--- src/rtl/fetch_unit.sv ---
// fetch_unit: PC sequencer with one outstanding imem request
// and a small prefetch queue feeding the decoder.
module fetch_unit #(
  parameter int AW    = 16,
  parameter int IW    = 16,
  parameter int OFFW  = 6,
  parameter int DEPTH = 2,
  parameter logic [AW-1:0] RESET_PC = '0
) (
  input  logic            CLK,
  input  logic            RESET,
  output logic            imem_req,
  output logic [AW-1:0]   imem_addr,
  input  logic            imem_ack,
  input  logic [IW-1:0]   imem_data,
  output logic            inst_valid,
  output logic [IW-1:0]   inst,
  output logic [AW-1:0]   inst_pc,
  input  logic            inst_ready,
  input  logic            br_valid,
  input  logic            br_mode,
  input  logic [AW-1:0]   br_target,
  input  logic [AW-1:0]   br_pc,
  input  logic [OFFW-1:0] br_offset
);

  localparam int PW = (DEPTH > 1) ? $clog2(DEPTH) : 1;
  localparam int CW = $clog2(DEPTH + 1);

  localparam logic [CW-1:0] FULL  = CW'(DEPTH);
  localparam logic [CW-1:0] C_ONE = CW'(1);
  localparam logic [PW-1:0] P_ONE = PW'(1);
  localparam logic [AW-1:0] A_ONE = AW'(1);

  localparam logic [1:0] S_IDLE = 2'd0;
  localparam logic [1:0] S_REQ  = 2'd1;
  localparam logic [1:0] S_DROP = 2'd2;

  logic [1:0]    state;
  logic [1:0]    state_n;
  logic [AW-1:0] fpc;
  logic [AW-1:0] fpc_n;
  logic [AW-1:0] areq;
  logic [AW-1:0] areq_n;
  logic [AW-1:0] off_sx;
  logic [AW-1:0] target;

  logic [PW-1:0] head;
  logic [PW-1:0] tail;
  logic [CW-1:0] count;
  logic [CW-1:0] count_n;

  logic [AW-1:0] q_pc   [DEPTH];
  logic [IW-1:0] q_inst [DEPTH];

  logic xfer;
  logic push;
  logic pop;

  assign off_sx = {{(AW-OFFW){br_offset[OFFW-1]}}, br_offset};
  assign target = br_mode ? (br_pc + off_sx) : br_target;

  assign imem_req   = (state != S_IDLE);
  assign imem_addr  = areq;
  assign inst_valid = (count != '0);
  assign inst       = q_inst[head];
  assign inst_pc    = q_pc[head];

  assign xfer = imem_req & imem_ack;
  assign pop  = inst_valid & inst_ready;
  // stale data in DROP and data racing a redirect are never queued
  assign push = (state == S_REQ) & xfer & ~br_valid;

  always_comb begin
    count_n = count;
    if (br_valid)
      count_n = '0;
    else if (push & ~pop)
      count_n = count + C_ONE;
    else if (pop & ~push)
      count_n = count - C_ONE;
  end

  always_comb begin
    state_n = state;
    fpc_n   = fpc;
    areq_n  = areq;
    unique case (state)
      S_IDLE: begin
        if (br_valid) begin
          fpc_n   = target;
          areq_n  = target;
          state_n = S_REQ;
        end else if (count < FULL) begin
          areq_n  = fpc;
          state_n = S_REQ;
        end
      end
      S_REQ: begin
        if (br_valid) begin
          fpc_n = target;
          if (xfer)
            areq_n = target;
          else
            state_n = S_DROP;
        end else if (xfer) begin
          fpc_n = fpc + A_ONE;
          if (count_n < FULL)
            areq_n = fpc + A_ONE;
          else
            state_n = S_IDLE;
        end
      end
      S_DROP: begin
        if (br_valid) begin
          fpc_n = target;
        end else if (xfer) begin
          areq_n  = fpc;
          state_n = S_REQ;
        end
      end
      default: state_n = S_IDLE;
    endcase
  end

  always_ff @(posedge CLK or negedge RESET) begin
    if (!RESET) begin
      state <= S_IDLE;
      fpc   <= RESET_PC;
      areq  <= RESET_PC;
      count <= '0;
    end else begin
      state <= state_n;
      fpc   <= fpc_n;
      areq  <= areq_n;
      count <= count_n;
    end
  end

  always_ff @(posedge CLK or negedge RESET) begin
    if (!RESET) begin
      head <= '0;
      tail <= '0;
      for (int i = 0; i < DEPTH; i++) begin
        q_pc[i]   <= '0;
        q_inst[i] <= '0;
      end
    end else if (br_valid) begin
      head <= '0;
      tail <= '0;
    end else begin
      if (pop)
        head <= head + P_ONE;
      if (push) begin
        q_pc[tail]   <= areq;
        q_inst[tail] <= imem_data;
        tail         <= tail + P_ONE;
      end
    end
  end

endmodule

--- config.mk ---
export PLATFORM = ihp-sg13g2
export DESIGN_NAME = fetch_unit
export DESIGN_NICKNAME = d
export VERILOG_FILES = /design/src/rtl/fetch_unit.sv
export SDC_FILE = /design/constraint.sdc
export NUM_CORES = 1
export LEC_CHECK = 0
export ABC_AREA = 1
export BUFFER_PORTS_ARGS = -buffer_cell sg13g2_buf_2
export CAP_MARGIN = 15
export CELL_PAD_IN_SITES_DETAIL_PLACEMENT = 1
export CELL_PAD_IN_SITES_GLOBAL_PLACEMENT = 1
export CORE_UTILIZATION = 44
export DETAILED_ROUTE_END_ITERATION = 7
export GPL_ROUTABILITY_DRIVEN = 0
export MAX_ROUTING_LAYER = Metal4
export PLACE_DENSITY = 0.83
export SLEW_MARGIN = 20
export SYNTH_ARGS = -nofsm -noshare
export SYNTH_HDL_FRONTEND = slang
export SYNTH_SLANG_ARGS = --single-unit
--- constraint.sdc ---
create_clock -name CLK -period 2.2 [get_ports CLK]
set_clock_uncertainty 0.05 [all_clocks]
set_input_delay 0.33 -clock CLK [delete_from_list [all_inputs] [get_ports CLK]]
set_output_delay 0.33 -clock CLK [all_outputs]
set_load 0.02 [all_outputs]
Word level (Yosys, flattened, before mapping)
Index checks and enable logic that the tools add are counted.
- add/sub/neg operators: 6
- magnitude comparators: 5
- equality and inequality tests: 11
- multiplexer cells: 40
- bitwise gates (word level): 11
- reductions and logical operators: 13
- operators with widths (cell ; number):
    $mux 16 ; 19
    $bwmux 32 ; 2
    $pmux 16 s3 ; 1
    $pmux 16 s2 ; 1
    $mux 2 ; 11
    $add 16x1->16 const B ; 1
    $add 16x16->16 ; 1
    $demux 16 s1 ; 1
    $ne 3x3->1 const B ; 4
    $reduce_and 6->1 ; 2
    $reduce_bool 2->1 ; 5
    $and 1x1->1 ; 6
    $ne 2x2->1 const B ; 3
    $pmux 2 s3 ; 1
    $ge 2x2->1 const B ; 2
    $lt 2x2->1 const B ; 2
    $mux 1 ; 4
    $not 1->2 ; 2
    $ne 3x2->1 const B ; 1
    $not 1->1 ; 3
    $reduce_and 3->1 ; 1
    $reduce_bool 3->1 ; 1
    $add 1x1->1 const B ; 2
    $add 2x1->2 const B ; 1
    other kinds (9) ; 9
- register bits after elaboration: 102
- bits of input ports: 60
- output and inout bits: 50
- word-level logic and storage cells: 96

Longest topological paths before layout
- depth in word-level cells: 14
- gate-level depth with buffers: 28
- mapped depth without buffers: 28

Worst setup path after synthesis
OpenSTA, ideal clock, no wires.
- path kind: input-to-reg
- from: in br_offset[0]
- to: reg areq[14], in the netlist imem_addr[14]
- setup time: 0.127 ns
- arrival time: 1.818 ns
- required time: 2.023 ns
- setup slack: 0.204 ns
- cell stages on the path: 21
- buffers on the path: 0
- cells stage by stage: nand2_2 > o21ai_1 > nand2_1 > nand2_1 > nand2_1 > nand2_1 > nand2_1 > nand2_1 > and2_1 > inv_1 > o21ai_1 > nand3_1 > o21ai_1 > nand3_1 > nand2_1 > nand3b_1 > nand2_1 > nand2b_1 > nand3_1 > nand3_1 > a22oi_1
- longest elaborated chain between the ends: 5
- elaborated cells between the ends (all ways): 6
- those cells by class: add/sub (1); mux (5)
- ends and longest elaborated chain (item ; line ; source):
    start, declared ; 24 ; input logic [OFFW-1:0] br_offset
    $add 16x16->16 * ; 61 ; assign target = br_mode ? (br_pc + off_sx) : br_target;
    $mux 16 * ; 61 ;
    $mux 16 ; 102 ; if (xfer)
    $mux 16 ; 100 ; if (br_valid) begin
    $pmux 16 s3 * ; 88 ; unique case (state)
    end signal, assigned ; 135 ; areq <= areq_n;
    end, declared ; 43 ; logic [AW-1:0] areq;
Mark *: on every way between the ends. The rest lies on a longest branch, timed or not. The select of a mux whose other input is x is not followed.
A chain may end at the register's enable or synchronous reset.

Worst setup path in the final report
- from: reg fpc[1]
- to: reg areq[2], in the netlist imem_addr[2]
- longest elaborated chain between the ends: 5
- ends and longest elaborated chain (item ; line ; source):
    start, declared ; 41 ; logic [AW-1:0] fpc;
    start signal, assigned ; 134 ; fpc <= fpc_n;
    $add 16x1->16 ; 109 ; areq_n = fpc + A_ONE;
    $mux 16 ; 108 ; if (count_n < FULL)
    $mux 16 ; 106 ; end else if (xfer) begin
    $mux 16 ; 100 ;
    $pmux 16 s3 ; 88 ;
Every way passes these cells. The select of a mux whose other input is x is not followed.

==> impl_metrics.ini <==
[global_routing]
antenna_found_initial = 0
grt_pass1_wl_mm = 38.69
grt_usage = 0.1283
first_global_vias = 5721
grt_max_degree = 17
grt-ovfl-total = 0

[drt]
wl_mm = 25.37
vias_per_cell = 5.999
drc_errors = 0
detail_route.wl_per_cell_um = 27.40
vias = 5555
ant_nets = 0
drtIter0Drc = 325
drtPass1Iterations = 4

[synthesis]
synthCells = 706
yosysTopAreaCell = dfrbpq_1
synth_seq_cells = 102
yosys-top-cells-area = dfrbpq_1 (48%), o21ai_1 (10%), nand2_1 (7.8%)
synth_ff_type = dfrbpq_1
yosys_warnings = 1
syn-num-nets = 766
synth_top_area_frac = 0.4822
netlist_top_cells_count = o21ai_1 (119), nand2_1 (111), dfrbpq_1 (102)
yosysMostFrequentCell = o21ai_1
synthesis.area_sq_um = 10360
syn_avg_cell_area_sq_um = 14.68
seq_area_frac_synth = 0.4822
synth_cell_types = 27

[sta]
finalCritPeriodShare = 1.067
tightest_slew_ps = 250.2
slew_violations = 0
hold_slack_ps = 175.4
post-route-min-period_ps = 2348
fin_setup_tns_ps = -319.6
worst_slack_ps = -147.6
hold_viol = 0
max_freq_mhz = 426.0
fanout_violations = 1
relSlewSlack = 0.9002
rsz0062_at_grt = yes
final-setup-viol-count = 4

[placement]
dp_hpwl_mm = 19.24
portBuffers = 109
place_ws_ps = -50.11
place_area_sq_um = 11690

[die]
n_tap_cell = 0
die_w_um = 188.5
start_util = 0.4476
core-area_sq_um = 23150
rows = 40
die-area_sq_um = 35520
pin_count = 110
die_h_um = 188.5

[power]
irDropWorstVdd_mv = 8.823
p_total_mw = 8.545
cellPowerDensity_nw_per_um2 = 666.6
p_leak_nw = 617.3

[setup_path]
cp.required_ps = 2320
critPathLaunchType = register
critPathKind = reg2reg
cp.arrival_ps = 2470
crit_path_end_kind = register
critPathMaxFanout = 4

[cts]
clkLatencyLatePin_ps = 300
htreeDepth = 4
cts_hold_buf = 0
cts.sink_count = 102
cts_root_buf = buf_8
clk_pin_slew_ps = 30
clock_path_buffers = 2
cts_tree = built
cts_buffers = 17

[layout]
antenna_cells = 0
fin_nets = 978
area_growth_pct = 23.69
drive_gt1_frac = 0.1890
fin_area_sq_um = 12820

[run_status]
status = finished, violations left
violations = fanout limit, setup timing

[min_path]
hold_class = in2reg

[flow_run]
maxCapViolCount = 0
==> cell type report <==
cell class                      instances  area [sq um]
Clock buffer                           17         749.3
Inverter                               83         479.0
Sequential cell                       102          5000
Timing Repair Buffer                  225          1860
Fill cell                            1653         10330
Clock inverter                         10         54.43
Multi-Input combinational cell        489          4676
==> logic make-up after synthesis <==
kind of cell	Yosys count	synth area share
buf+inv	115	0.06811
compound gates	165	0.1493
xor+xnor	25	0.03502
simple gates	266	0.2076
flops	102	0.4822
mux	33	0.05778
==> through the flow <==
stage	instances	util
6_report	926	0.5537
5_1_grt	926	0.5537
4_1_cts	886	0.5397
3_5_place_dp	859	0.5050
3_3_place_gp	859	0.5050
2_1_floorplan	706	-
==> sequential cells by signal, summed over array words and instances, names as in the netlist <==
name,count
tail,1
q_pc,32
head,1
fpc,16
count,2
q_inst,32
state,2
imem_addr,16
==> what timing repair did <==
item                                    in CTS  in global routing
gates resized for setup                      0                  7
endpoints found under the setup margin       0                 14
hold endpoints to repair                     0                  0
setup buffers                                0                 40
==> critical path: stages, from the launching register on <==
cell	delay [ps]
dfrbpq_2	200
nand2_2	50
buf_1	80
buf_1	80
buf_1	70
buf_1	70
buf_1	80
buf_1	70
buf_1	70
buf_1	60
buf_1	70
buf_1	70
buf_1	80
buf_1	80
buf_1	70
buf_1	80
buf_1	80
buf_1	80
buf_1	100
buf_1	80
buf_1	60
buf_1	70
buf_1	80
a21oi_1	100
a21oi_1	90
o21ai_1	70
nor2_1	70
a21oi_1	40
==> worst paths after layout <==
check	from	end	slack, ps	depth (start not counted)
hold / removal	imem_data[12]	q_inst[28]	180	3
min in group asynchronous	RESET	fpc[10]	240	1
setup / recovery	fpc[1]	imem_addr[2]	-150	27
setup reg to reg	fpc[1]	imem_addr[2]	-150	27
max in group asynchronous	RESET	q_pc[7]	1220	4
hold reg to reg	q_pc[14]	q_pc[14]	240	2
==> metal layers <==
layer	vias to the layer above	GRT usage	part of all wire	wire [um]
Metal2	2612	0.2428	0.55	13930
Metal3	117	0.1373	0.41	10510
Metal1	2826	-	-	-
Metal5	-	-	0	0
Metal4	0	0.002135	0.036	924
==> cell usage in the layout, fill, tap and decap left out, drive strengths merged <==
master  Yosys  routed
a21o        1       1
a21oi      27      27
a221oi      1       1
a22oi      17      17
and2        4       4
buf        32     242
dfrbpq    102     102
inv        83      93
mux2       33      33
nand2     115     115
nand2b     22      22
nand3      15      15
nand3b      2       2
nand4       1       1
nor2       77      77
nor2b       2       2
nor3       27      27
o21ai     119     119
or2         1       1
xnor2      13      13
xor2       12      12
==> power breakdown <==
part / switching [mW] / internal (mW)
Sequential: 0.325 / 3.71
Combinational: 1.72 / 1.14
Clock: 0.549 / 1.10
Total: 2.59 / 5.96
Note: power is estimated with default switching activity, not from simulation.
